`src/rtl/hardware_stack_unit_if.sv`:
```
// Stack unit port bundle: control-side requests in, register-file write and status out.
// slave is the stack unit's view, master is the driver's view.
interface hardware_stack_unit_if #(
  parameter int unsigned DATA_WIDTH       = 32,
  parameter int unsigned STACK_ADDR_WIDTH = 4
);
  logic                        push;
  logic                        pop;
  logic [DATA_WIDTH-1:0]       push_data;
  logic                        stack_clear_errors;
  logic                        stack_write_enable;
  logic [DATA_WIDTH-1:0]       stack_register_write_data;
  logic [STACK_ADDR_WIDTH:0]   stack_count;
  logic                        stack_full;
  logic                        stack_empty;
  logic                        stack_overflow;
  logic                        stack_underflow;

  modport slave (
    input  push, pop, push_data, stack_clear_errors,
    output stack_write_enable, stack_register_write_data, stack_count,
           stack_full, stack_empty, stack_overflow, stack_underflow
  );

  modport master (
    output push, pop, push_data, stack_clear_errors,
    input  stack_write_enable, stack_register_write_data, stack_count,
           stack_full, stack_empty, stack_overflow, stack_underflow
  );
endinterface

```
`src/rtl/hardware_stack_unit.sv`:
```
// LIFO stack feeding register 0 of the register file. A pop produces a one-cycle write
// strobe with the popped value in the following cycle.
// Optional feature macro: STACK_ERROR_FLAGS_EN enables sticky overflow/underflow flags.
module hardware_stack_unit #(
  parameter int unsigned DATA_WIDTH       = 32,
  parameter int unsigned STACK_ADDR_WIDTH = 4
) (
  input logic                   clk,
  input logic                   reset_n,
  hardware_stack_unit_if.slave  bus
);

  localparam int unsigned Depth = 2 ** STACK_ADDR_WIDTH;
  localparam int unsigned CntW  = STACK_ADDR_WIDTH + 1;

  typedef logic [CntW-1:0] count_t;

  logic [DATA_WIDTH-1:0]       mem [Depth];
  count_t                      count_q, count_d;
  count_t                      count_m1;
  logic [DATA_WIDTH-1:0]       data_q, data_d;
  logic                        we_q, we_d;
  logic                        full, empty;
  logic                        do_push, do_pop, do_swap, do_bypass;
  logic                        mem_we;
  logic [STACK_ADDR_WIDTH-1:0] mem_idx;
  logic [STACK_ADDR_WIDTH-1:0] wr_idx, top_idx;

  assign full     = (count_q == count_t'(Depth));
  assign empty    = (count_q == '0);
  assign count_m1 = count_q - count_t'(1);
  // count is the write index; at Depth the low bits wrap but a push is rejected then
  assign wr_idx   = count_q[STACK_ADDR_WIDTH-1:0];
  assign top_idx  = count_m1[STACK_ADDR_WIDTH-1:0];

  assign do_push   = bus.push & ~bus.pop & ~full;
  assign do_pop    = bus.pop & ~bus.push & ~empty;
  assign do_swap   = bus.push & bus.pop & ~empty;
  assign do_bypass = bus.push & bus.pop & empty;

  // Next-state: count, strobe, popped data and memory write port
  always_comb begin
    count_d = count_q;
    data_d  = data_q;
    we_d    = 1'b0;
    mem_we  = 1'b0;
    mem_idx = wr_idx;
    if (do_push) begin
      count_d = count_q + count_t'(1);
      mem_we  = 1'b1;
      mem_idx = wr_idx;
    end else if (do_pop) begin
      count_d = count_m1;
      data_d  = mem[top_idx];
      we_d    = 1'b1;
    end else if (do_swap) begin
      // Replace the top in place: old top goes out, new value takes its slot
      data_d  = mem[top_idx];
      we_d    = 1'b1;
      mem_we  = 1'b1;
      mem_idx = top_idx;
    end else if (do_bypass) begin
      data_d  = bus.push_data;
      we_d    = 1'b1;
    end
  end

  // State registers
  always_ff @(posedge clk or negedge reset_n) begin
    if (!reset_n) begin
      count_q <= '0;
      data_q  <= '0;
      we_q    <= 1'b0;
    end else begin
      count_q <= count_d;
      data_q  <= data_d;
      we_q    <= we_d;
    end
  end

  // Stack memory, deliberately not reset
  always_ff @(posedge clk) begin
    if (mem_we) begin
      mem[mem_idx] <= bus.push_data;
    end
  end

  assign bus.stack_write_enable        = we_q;
  assign bus.stack_register_write_data = data_q;
  assign bus.stack_count               = count_q;
  assign bus.stack_full                = full;
  assign bus.stack_empty               = empty;

`ifdef STACK_ERROR_FLAGS_EN
  logic ovf_q, ovf_d, unf_q, unf_d;

  // Sticky flags; a new error in the clear cycle wins over the clear
  always_comb begin
    ovf_d = ovf_q;
    unf_d = unf_q;
    if (bus.stack_clear_errors) begin
      ovf_d = 1'b0;
      unf_d = 1'b0;
    end
    if (bus.push && !bus.pop && full) begin
      ovf_d = 1'b1;
    end
    if (bus.pop && !bus.push && empty) begin
      unf_d = 1'b1;
    end
  end

  // Flag registers
  always_ff @(posedge clk or negedge reset_n) begin
    if (!reset_n) begin
      ovf_q <= 1'b0;
      unf_q <= 1'b0;
    end else begin
      ovf_q <= ovf_d;
      unf_q <= unf_d;
    end
  end

  assign bus.stack_overflow  = ovf_q;
  assign bus.stack_underflow = unf_q;
`else
  logic unused_clear_errors;
  assign unused_clear_errors = bus.stack_clear_errors;
  assign bus.stack_overflow  = 1'b0;
  assign bus.stack_underflow = 1'b0;
`endif

endmodule
```
`src/flat_wrapper.sv`:
```
// flat-port wrapper written by rule: the top's interface ports become plain ports
module hardware_stack_unit_flat 
#(
  parameter int unsigned DATA_WIDTH       = 32,
  parameter int unsigned STACK_ADDR_WIDTH = 4
)
  (clk, reset_n, bus_push, bus_pop, bus_push_data, bus_stack_clear_errors, bus_stack_write_enable, bus_stack_register_write_data, bus_stack_count, bus_stack_full, bus_stack_empty, bus_stack_overflow, bus_stack_underflow);
  hardware_stack_unit_if #(.DATA_WIDTH(DATA_WIDTH), .STACK_ADDR_WIDTH(STACK_ADDR_WIDTH)) bus_i ();
  input logic clk;
  input logic reset_n;
  input wire logic [$bits(bus_i.push)-1:0] bus_push;
  input wire logic [$bits(bus_i.pop)-1:0] bus_pop;
  input wire logic [$bits(bus_i.push_data)-1:0] bus_push_data;
  input wire logic [$bits(bus_i.stack_clear_errors)-1:0] bus_stack_clear_errors;
  output wire logic [$bits(bus_i.stack_write_enable)-1:0] bus_stack_write_enable;
  output wire logic [$bits(bus_i.stack_register_write_data)-1:0] bus_stack_register_write_data;
  output wire logic [$bits(bus_i.stack_count)-1:0] bus_stack_count;
  output wire logic [$bits(bus_i.stack_full)-1:0] bus_stack_full;
  output wire logic [$bits(bus_i.stack_empty)-1:0] bus_stack_empty;
  output wire logic [$bits(bus_i.stack_overflow)-1:0] bus_stack_overflow;
  output wire logic [$bits(bus_i.stack_underflow)-1:0] bus_stack_underflow;
  assign bus_i.push = bus_push;
  assign bus_i.pop = bus_pop;
  assign bus_i.push_data = bus_push_data;
  assign bus_i.stack_clear_errors = bus_stack_clear_errors;
  assign bus_stack_write_enable = bus_i.stack_write_enable;
  assign bus_stack_register_write_data = bus_i.stack_register_write_data;
  assign bus_stack_count = bus_i.stack_count;
  assign bus_stack_full = bus_i.stack_full;
  assign bus_stack_empty = bus_i.stack_empty;
  assign bus_stack_overflow = bus_i.stack_overflow;
  assign bus_stack_underflow = bus_i.stack_underflow;
  hardware_stack_unit #(.DATA_WIDTH(DATA_WIDTH), .STACK_ADDR_WIDTH(STACK_ADDR_WIDTH)) u_core (.clk(clk), .reset_n(reset_n), .bus(bus_i));
endmodule
```
`config.mk`:
```
export PLATFORM = ihp-sg13g2
export DESIGN_NAME = hardware_stack_unit_flat
export DESIGN_NICKNAME = d
export VERILOG_FILES = /design/src/rtl/hardware_stack_unit_if.sv /design/src/rtl/hardware_stack_unit.sv /design/src/flat_wrapper.sv
export SDC_FILE = /design/constraint.sdc
export NUM_CORES = 1
export LEC_CHECK = 0
export ABC_AREA = 0
export BUFFER_PORTS_ARGS = -buffer_cell sg13g2_buf_2
export CAP_MARGIN = 20
export CORE_MARGIN = 17
export CORE_UTILIZATION = 45
export DETAILED_ROUTE_END_ITERATION = 8
export MAX_ROUTING_LAYER = Metal4
export PLACE_DENSITY = 0.61
export SYNTH_ARGS = -nofsm -noshare
export SYNTH_HDL_FRONTEND = slang
export SYNTH_SLANG_ARGS = --single-unit
```
`constraint.sdc`:
```
create_clock -name clk -period 4 [get_ports clk]
set_input_delay 0.4 -clock clk [delete_from_list [all_inputs] [get_ports clk]]
set_output_delay 0.4 -clock clk [all_outputs]
set_load 0.005 [all_outputs]
```
Yosys cells after proc, flatten, opt, wreduce, memory -nomap -nowiden
Memories as Yosys holds them, arrays and structs flattened.
Cells that the tools add are included.
{ "op_classes": {"n_reduce_logical": 4, "n_eq_ne": 1, "n_bitwise": 12, "add_sub_neg": 2, "mux": 17} }
{ "op_table": {"columns": ["cell", "n"], "rows": [
  ["two-way mux 32 bit", 3],
  ["two-way mux 4 bit", 3],
  ["two-way mux 5 bit", 2],
  ["two-way mux 1 bit", 9],
  ["bitwise AND 1 bit", 7],
  ["adder 5 x 1 -> 5 bit (second input constant)", 1],
  ["== test 5 bit (second input constant)", 1],
  ["zero test 5 bit", 1],
  ["NOT 1 bit", 5],
  ["subtractor 5 x 1 -> 5 bit (second input constant)", 1],
  ["nonzero test 3 bit", 1],
  ["AND reduction 2 bit", 1],
  ["nonzero test 2 bit", 1]
]} }
{ "totals": {"ramBits": 512, "ff_bits": 38, "inputBits": 37, "memories": 1, "word_cells": 40} }
{ "memory_table": {"columns": ["name", "depth", "word_bits", "read_ports", "rd_ports_with_merged_regs", "write_ports", "line_no", "source"], "rows": [
  ["u_core.mem", 16, 32, 1, 0, 1, "hardware_stack_unit.sv:18", "logic [DATA_WIDTH-1:0] mem [Depth];"]
]} }

Logic depth before layout (Yosys ltp)
Gate-level depths: netlist (run 1).
{ "depth": {"depth_word": 8, "depth_mapped": 10, "depth_no_buf": 6} }

Worst setup path before layout (run 1)
Ideal clock, no wire load.
{ "synth_path": {"kind": "input-to-reg", "start": "input bus_push", "end": "memory u_core.mem[13][10]", "arrival_time_ns": 1.382, "cell_stages": 10, "path_slack_ns": 2.496, "cell_sequence": "buf_2 and2_1 buf_1 buf_4 nand3_1 mux2_1 nor2_1 buf_2 buf_8 mux2_1"} }
{ "synth_between": {"elab_chain_cells": 7} }
{ "synth_rtl": {"columns": ["element", "line_no", "source"], "rows": [
  ["from (decl)", "flat_wrapper.sv:11", "input wire logic [$bits(bus_i.push)-1:0] bus_push;"],
  ["bitwise AND 1 bit / NOT 1 bit (equally long branches)", "hardware_stack_unit.sv:38, hardware_stack_unit.sv:37", null],
  ["bitwise AND 1 bit (on tied branches)", "hardware_stack_unit.sv:38, hardware_stack_unit.sv:37", null],
  ["two-way mux 1 bit / bitwise AND 1 bit (equally long branches)", "hardware_stack_unit.sv:56, hardware_stack_unit.sv:37", null],
  ["two-way mux 1 bit", "hardware_stack_unit.sv:52", "end else if (do_pop) begin"],
  ["two-way mux 1 bit", "hardware_stack_unit.sv:48", "if (do_push) begin"],
  ["two-way mux 1 bit", "hardware_stack_unit.sv:83", "if (mem_we) begin"],
  ["two-way mux 1 bit (not written as such)", "hardware_stack_unit.sv:84", "mem[mem_idx] <= bus.push_data;"],
  ["to (decl)", "hardware_stack_unit.sv:18", null]
]} }
Parallel ways exist; a longest one is shown, timed or not.

Final worst setup path (run 1)
{ "layout_path": {"start": "register u_core.count_q[1] (netlist: u_core.bus.stack_count[1])", "end": "memory u_core.mem[13][26]"} }
{ "layout_between": {"elab_chain_cells": 8} }
{ "layout_rtl": {"columns": ["element", "line_no", "source"], "rows": [
  ["from (decl)", "hardware_stack_unit.sv:19", "count_t count_q, count_d;"],
  ["from (signal assigned)", "hardware_stack_unit.sv:75", "count_q <= count_d;"],
  ["zero test 5 bit", "hardware_stack_unit.sv:30", "assign empty = (count_q == '0);"],
  ["NOT 1 bit", "hardware_stack_unit.sv:37, hardware_stack_unit.sv:38", null],
  ["bitwise AND 1 bit", "hardware_stack_unit.sv:38", "assign do_swap = bus.push & bus.pop & ~empty;"],
  ["two-way mux 1 bit", "hardware_stack_unit.sv:56", "end else if (do_swap) begin"],
  ["two-way mux 1 bit", "hardware_stack_unit.sv:52", null],
  ["two-way mux 1 bit", "hardware_stack_unit.sv:48", null],
  ["two-way mux 1 bit", "hardware_stack_unit.sv:83", null],
  ["two-way mux 1 bit (not written as such)", "hardware_stack_unit.sv:84", null]
]} }
Parallel ways exist; a longest one is shown, timed or not.

==> results of run 1 <==
[power by group]
part | internal, mW | switching, mW
Clock | 3.52 | 1.73
Combinational | 3.22 | 2.51
Sequential | 10.8 | 0.841
[critical path, cell delays in order (launching register included)]
cell	delay, ns
dfrbpq_1	0.25
buf_1	0.24
nor3_2	0.34
nand3_1	0.15
mux2_1	0.18
nor2_1	0.74
buf_1	0.42
mux2_1	0.23
[worst paths after layout]
check / from / to / slack, ns / depth (start not counted)
worst max-delay path: u_core.bus.stack_count[1] / u_core.mem[13][26] / 1.32 / 7
worst min-delay path: bus_push_data[10] / u_core.mem[9][10] / 0.27 / 2
worst max register to register: u_core.bus.stack_count[1] / u_core.mem[13][26] / 1.32 / 7
worst min register to register: u_core.mem[4][21] / u_core.mem[4][21] / 0.31 / 1
max in group asynchronous: reset_n / u_core.bus.stack_register_write_data[15] / 2.79 / 4
min in group asynchronous: reset_n / u_core.bus.stack_register_write_data[22] / 0.38 / 1
[flip-flops by register name, indices dropped and copies added, names as in the netlist]
signal / count
u_core.bus.stack_register_write_data: 32
u_core.bus.stack_count: 5
u_core.mem: 512
u_core.bus.stack_write_enable: 1
[stage by stage]
step	setup slack, ns	std cells	utilization, %	area [sq um]	power [mW]
2_1_floorplan	2.50	2453	-	51800	15.9
3_3_place_gp	1.21	2556	49.2	51600	17.3
3_5_place_dp	1.13	2556	49.2	51600	17.4
4_1_cts	1.40	2654	53.4	56000	22.7
5_1_grt	1.22	2654	53.4	56000	23.5
6_report	1.32	2654	53.4	56000	22.6
[area by class of cell]
cell class	count	area share, %
clock inverters	1	0.0130
clock buffers	97	7.86
repair buffers	328	4.55
inverters	20	0.201
multi-input cells	1144	32.6
tie cells	514	6.66
flip-flops and latches	550	48.1
[cells in the mapped netlist (all sizes together), types with 21 or more instances]
library cell	n	area share, %
a22oi	30	0.68
nand3	47	0.89
nor2	38	0.58
and2	25	0.47
o21ai	67	1.3
a21oi	49	0.95
buf	225	5.7
nor2b	21	0.40
dfrbpq	550	56
mux4	75	5.9
mux2	602	23
nand2	53	0.82
nand2b	47	0.89
[metal layers]
| metal | GRT usage, % | wire, um | vias up |
|---|---|---|---|
| Metal5 | - | 0 | - |
| Metal4 | 0.120 | 1720 | 0 |
| Metal3 | 17.4 | 48300 | 253 |
| Metal2 | 22.7 | 50000 | 7948 |
| Metal1 | - | - | 8357 |
[cell families after synthesis]
group	count (synthesis)	share of synthesized area, %
AO/OA/AOI/OAI	180	3.86
XOR/XNOR	7	0.211
buffers and inverters	245	5.95
flip-flops	550	56.0
multiplexers	677	28.7
other	2	0.0302
AND/OR/NAND/NOR	280	5.25
==> flow_summary.ini, run 1 <==
[route]
drc_errors = 0
drt_wl_total_um = 100000
ant_nets = 0
wire_per_inst_um = 37.7
vias = 16558
viasPerCell = 6.24
initialDrtViolationCount = 697
drt_pass1_iterations = 4

[placed_design]
numPortBuffers = 75
hpwlAfterDp_um = 72500
place.gp.congestion = 0.581

[cts]
cts_setup_buffers = 0
cts_inserted_buffers = 86
cts_htree_levels = 4
holdBufCountCts = 0
clockBufferDepth = 3
cts_resized = 0
cts_root_buffer = buf_16
cts.clk_slew.worst_paths_ns = 0.03
clk_latency_ns = 0.34
cts_tree = built
clkSinkCount = 550

[floorplan]
io_pins = 79
dieArea_sq_um = 130000
initial_utilization_pct = 45.8
num_rows = 85
nWellTaps = 0
fp.coreArea_sq_um = 105000
chipHeight_um = 361
die_x_um = 361

[layout]
fill_cells = 5428
layout_common_cells = mux2_1, dfrbpq_1, tiehi
antennaDiodeCount = 0
area_delta_synth_final_pct = 16.5
multi_input_area_sq_um = 18300
regArea_sq_um = 26900
layout_commonest_cell = mux2_1
drive_gt1_share_pct = 7.31
fin_nets = 2681

[logic_synthesis]
yosysWarnings = 1
syn_inst = 1941
synth.avg_cell_area_sq_um = 24.8
ys.flop_type = dfrbpq_1
ys_types = 39
ys_seq_area_share_pct = 56.0
ys_ff_latch = 550
syn_area_sq_um = 48100

[grt]
grt_pass1_wl_um = 146000
antenna_found_initial = 0
grt-ovfl-total = 0
grt_max_degree = 17
grt_usage_pct = 13.7
grt_pass1_vias = 17950

[worst_setup_path]
critPathLaunchType = flop
crit_fanout = 8
arrival_ns = 2.89
path_class = flop to flop
required_ns = 4.21
crit_path_end_kind = flop

[worst_hold_path]
hold_class = input pin to flop

[status]
violations = max-fanout violations
outcome = complete, but fails checks

[pwr]
power_density_nw_per_um2 = 404
ir_drop_v = 0.00562
leakagePower_nw = 3450

[flow_run]
drv_cap = 0

[sta]
drv_fanout = 1
finalClockSkew_ns = 0.00988
min_period_ns = 2.68
slew_headroom_pct = 61.3
post-route-period-util_pct = 67.0
hold_viol = 0
max_freq_mhz = 373
finalSetupViolCount = 0
timing.hold.ws_ns = 0.273
rsz0062_at_grt = false
worstMarginPinSlew_ns = 0.971
drv_slew = 0
tns_ns = 0
No activity file was read; power rests on OpenSTA's default activity.
==> run 2, diff against run 1 <==
PLACE_DENSITY = 0.64   (was 0.61)
clock period = 2.2 ns   (was 4 ns; I/O delays follow)
==> flow_summary.ini, run 2 (same netlist as run 1, synthesis figures left out) <==
[cts]
clkSinkCount = 550
cts_tree = built
clk_latency_ns = 0.34
cts_setup_buffers = 0
holdBufCountCts = 0
cts_root_buffer = buf_16
cts_resized = 0
clockBufferDepth = 3
cts.clk_slew.worst_paths_ns = 0.02
cts_htree_levels = 4
cts_inserted_buffers = 86

[pwr]
ir_drop_v = 0.0144
p_int_mw = 32.0
p_comb_share_pct = 25.6
power_density_nw_per_um2 = 731
p_clk_share_pct = 23.1
pwr-share-seq_pct = 51.3
leakagePower_nw = 3430
netSwitchingFraction_pct = 22.5
switching_power_mw = 9.29

[sta]
drv_fanout = 1
hold_viol = 0
drv_slew = 0
setup_slack_ns = 0.151
max_freq_mhz = 488
rsz0062_at_grt = false
post-route-period-util_pct = 93.1
min_period_ns = 2.05
tns_ns = 0
worstMarginPinSlew_ns = 0.491
timing.hold.ws_ns = 0.0898
finalSetupViolCount = 0
slew_headroom_pct = 80.4
finalClockSkew_ns = 0.0111

[route]
vias = 16402
drc_errors = 0
drt_pass1_iterations = 5
drt_wl_total_um = 99200
ant_nets = 0
wire_per_inst_um = 36.9
initialDrtViolationCount = 732
viasPerCell = 6.10

[layout]
regArea_sq_um = 26900
multi_input_area_sq_um = 18300
layout_common_cells = mux2_1, dfrbpq_1, tiehi
antennaDiodeCount = 0
drive_gt1_share_pct = 9.82
top_register = u_core.mem
fin_cells = 2688
fill_cells = 5381
fin_nets = 2715
layout_commonest_cell = mux2_1
area_delta_synth_final_pct = 17.6
largest_reg_flops = 512

[worst_setup_path]
arrival_ns = 2.26
cpMaxStageDelayCell = dfrbpq_1
crit_chain = buf_1 -> buf_1 -> nand2_1 -> nor2_1 -> nor2b_1 -> buf_4 -> buf_2 -> mux2_1
path_buf_inv = 4
reg2reg_depth = 8
r2r-start = u_core.bus.stack_count[1]
max_stage_delay_ns = 0.27
critPathMostFrequentCell = buf_1
rr_endpoint = u_core.mem[2][1]
timing.reg2reg.setup_slack_ns = 0.15
crit_path_end_kind = flop
crit_fanout = 8
path_class = flop to flop
critPathLaunchType = flop
critical-path-top-delay-family = buffers and inverters
required_ns = 2.41

[floorplan]
nWellTaps = 0
chipHeight_um = 361
fp.coreArea_sq_um = 105000
initial_utilization_pct = 45.8
die_x_um = 361
num_rows = 85
dieArea_sq_um = 130000
io_pins = 79

[grt]
grt-ovfl-total = 0
grt_usage_pct = 13.6
grt_pass1_wl_um = 146000
grt_max_degree = 17
grt_pass1_vias = 18123
antenna_found_initial = 0

[placed_design]
dp_slack_ns = 0.186
numPortBuffers = 75
dpl.cell_count = 2590
place.gp.congestion = 0.587
hpwlAfterDp_um = 72800

[status]
violations = max-fanout violations
outcome = complete, but fails checks

[worst_hold_path]
hold_depth = 2
hold_path_end = u_core.mem[10][15]
min-delay-start = bus_push_data[15]
hold_class = input pin to flop

[flow_run]
drv_cap = 0
## run 2: power groups by stage
stage | registers [mW] | logic [mW] | clock network (mW)
final | 21.2 | 10.6 | 9.54
after global routing | 21.5 | 11.4 | 9.96
after CTS | 21.2 | 10.6 | 9.58
after detailed placement | 21.3 | 10.5 | 0
after global placement | 21.2 | 10.4 | 0
after floorplan | 20.7 | 8.21 | 0
## run 2: worst max path at each step
stage                         endpoint  cells after the start  slack [ns]                       from
CTS                  u_core.mem[2][28]                      8        0.19  u_core.bus.stack_count[1]
finish                u_core.mem[2][1]                      8        0.15  u_core.bus.stack_count[1]
global route          u_core.mem[2][1]                      8        0.03  u_core.bus.stack_count[1]
floorplan           u_core.mem[13][10]                     10        0.88                   bus_push
detailed placement    u_core.mem[2][1]                      8        0.19  u_core.bus.stack_count[1]
global placement      u_core.mem[2][1]                      8        0.23  u_core.bus.stack_count[1]
## run 2: worst register-to-register path: stages, from the launching register on
cell,delay (ns)
dfrbpq_1,0.27
buf_1,0.21
buf_1,0.18
nand2_1,0.14
nor2_1,0.22
nor2b_1,0.24
buf_4,0.23
buf_2,0.23
mux2_1,0.21
## run 2: final cells by class
cell class	count	share of cell area, %
Timing Repair Buffer	362	5.46
Clock inverter	1	0.0128
Multi-Input combinational cell	1144	32.3
Clock buffer	97	7.78
Sequential cell	550	47.7
Inverter	20	0.199
Tie cell	514	6.60
## run 2: per-layer routing
layer	wire, um	vias up	GRT usage (%)
Metal1	-	8433	-
Metal2	49600	7757	22.1
Metal3	48400	212	17.6
Metal4	1240	0	0.0808
Metal5	0	-	-
## run 2: stage by stage
step                area, sq um  util [%]  power [mW]
detailed placement        52100      49.7        31.8
floorplan                 51800         -        28.9
CTS                       56500      53.9        41.4
global route              56500      53.9        42.9
global placement          52100      49.7        31.5
finish                    56500      53.9        41.3
==> run 3, diff against run 2 <==
PLACE_DENSITY = 0.66   (was 0.64)
==> flow_summary.ini, run 3 (same netlist as run 1, synthesis figures left out) <==
[route]
wire_per_inst_um = 37.0
ant_nets = 0
drt_wl_total_um = 99900
initialDrtViolationCount = 687
drt_pass1_iterations = 5
drc_errors = 0
vias = 16646
viasPerCell = 6.16

[sta]
hold_viol = 0
drv_fanout = 1
max_freq_mhz = 497
tns_ns = 0
post-route-period-util_pct = 91.4
rsz0062_at_grt = false
timing.hold.ws_ns = 0.0916
slew_headroom_pct = 74.8
setup_slack_ns = 0.188
drv_slew = 0
worstMarginPinSlew_ns = 0.633
finalSetupViolCount = 0
finalClockSkew_ns = 0.0227
min_period_ns = 2.01

[layout]
fin_cells = 2702
antennaDiodeCount = 0
top_register = u_core.mem
area_delta_synth_final_pct = 18.0
largest_reg_flops = 512
drive_gt1_share_pct = 9.88
multi_input_area_sq_um = 18300
layout_commonest_cell = mux2_1
fin_nets = 2729
fill_cells = 5416
layout_common_cells = mux2_1, dfrbpq_1, tiehi
regArea_sq_um = 26900

[placed_design]
dp_slack_ns = 0.292
place.gp.congestion = 0.594
dpl.cell_count = 2602
hpwlAfterDp_um = 73500
numPortBuffers = 75

[status]
violations = max-fanout violations
outcome = complete, but fails checks

[worst_hold_path]
hold_depth = 2
hold_class = input pin to flop

[worst_setup_path]
r2r-start = u_core.bus.stack_count[1]
rr_endpoint = u_core.mem[3][20]
arrival_ns = 1.79
timing.reg2reg.setup_slack_ns = 0.25
reg2reg_depth = 7
path_class = flop to primary output
critPathLaunchType = flop
crit_path_end_kind = primary output
required_ns = 1.98
endpoint = bus_stack_empty
crit_fanout = 7
cp-startpoint = u_core.bus.stack_count[3]

[floorplan]
die_x_um = 361
num_rows = 85
initial_utilization_pct = 45.8
io_pins = 79
dieArea_sq_um = 130000
chipHeight_um = 361
fp.coreArea_sq_um = 105000
nWellTaps = 0

[grt]
antenna_found_initial = 0
grt_max_degree = 17
grt_pass1_wl_um = 148000
grt_pass1_vias = 18309
grt-ovfl-total = 0
grt_usage_pct = 13.8

[cts]
cts.clk_slew.worst_paths_ns = 0.02
clkSinkCount = 550
cts_htree_levels = 4
cts_resized = 0
clk_latency_ns = 0.35
cts_inserted_buffers = 86
clockBufferDepth = 3
cts_root_buffer = buf_16
cts_tree = built

[flow_run]
drv_cap = 0

[pwr]
power_density_nw_per_um2 = 729
ir_drop_v = 0.0169
total_power_mw = 41.4
leakagePower_nw = 3410
==> run 3: cell count changes in the layout (fill, tap and decap cells not counted) <==
cell | previous run | this run
buf_2 | 132 | 122
buf_4 | 17 | 29
dlygate4sd3_1 | 0 | 2
buf_1 | 207 | 216
buf_8 | 6 | 7
==> run 3: worst min-delay path by stage <==
stage	from	endpoint	slack [ns]
3_3_place_gp	u_core.mem[9][18]	u_core.mem[9][18]	0.31
5_1_grt	bus_push_data[13]	u_core.mem[9][13]	0.004
2_1_floorplan	u_core.mem[5][17]	u_core.mem[5][17]	0.30
4_1_cts	bus_push_data[29]	u_core.mem[2][29]	0.01
6_report	bus_push_data[13]	u_core.mem[9][13]	0.09
3_5_place_dp	u_core.mem[10][7]	u_core.mem[10][7]	0.31
==> run 3: routing by layer <==
layer / global-route usage, % / wire, um
Metal4: 0.326 / 2470
Metal5: - / 0
Metal3: 17.3 / 47600
Metal2: 22.9 / 49800
==> run 3: metrics by stage <==
step	util [%]	cell area, sq um
2_1_floorplan	-	51800
3_3_place_gp	49.9	52300
3_5_place_dp	49.9	52300
4_1_cts	54.1	56700
5_1_grt	54.1	56700
6_report	54.1	56700
==> run 3: timing repair <==
action,4_1_cts,5_1_grt
hold buffers,0,2
setup buffers,0,0
endpoints found under the hold margin,0,2
==> run 3: where the power goes <==
| group | internal, mW | switching (mW) |
|---|---|---|
| clock | 6.40 | 3.12 |
| sequential | 19.7 | 1.57 |
| combinational | 5.99 | 4.63 |
| total | 32.0 | 9.32 |
==> run 3: critical path, cell delays in order (launching register included) <==
cell and delay (ns):
dfrbpq_1 0.25, nor4_2 0.30, buf_1 0.30, buf_1 0.28, and2_1 0.20, buf_2 0.11
==> run 3: cell type report <==
type,count,area share (%)
Timing Repair Buffer,376,5.80
Tie cell,514,6.57
Clock buffer,97,7.75
Sequential cell,550,47.5
Inverter,20,0.198
Multi-Input combinational cell,1144,32.2
Clock inverter,1,0.0128
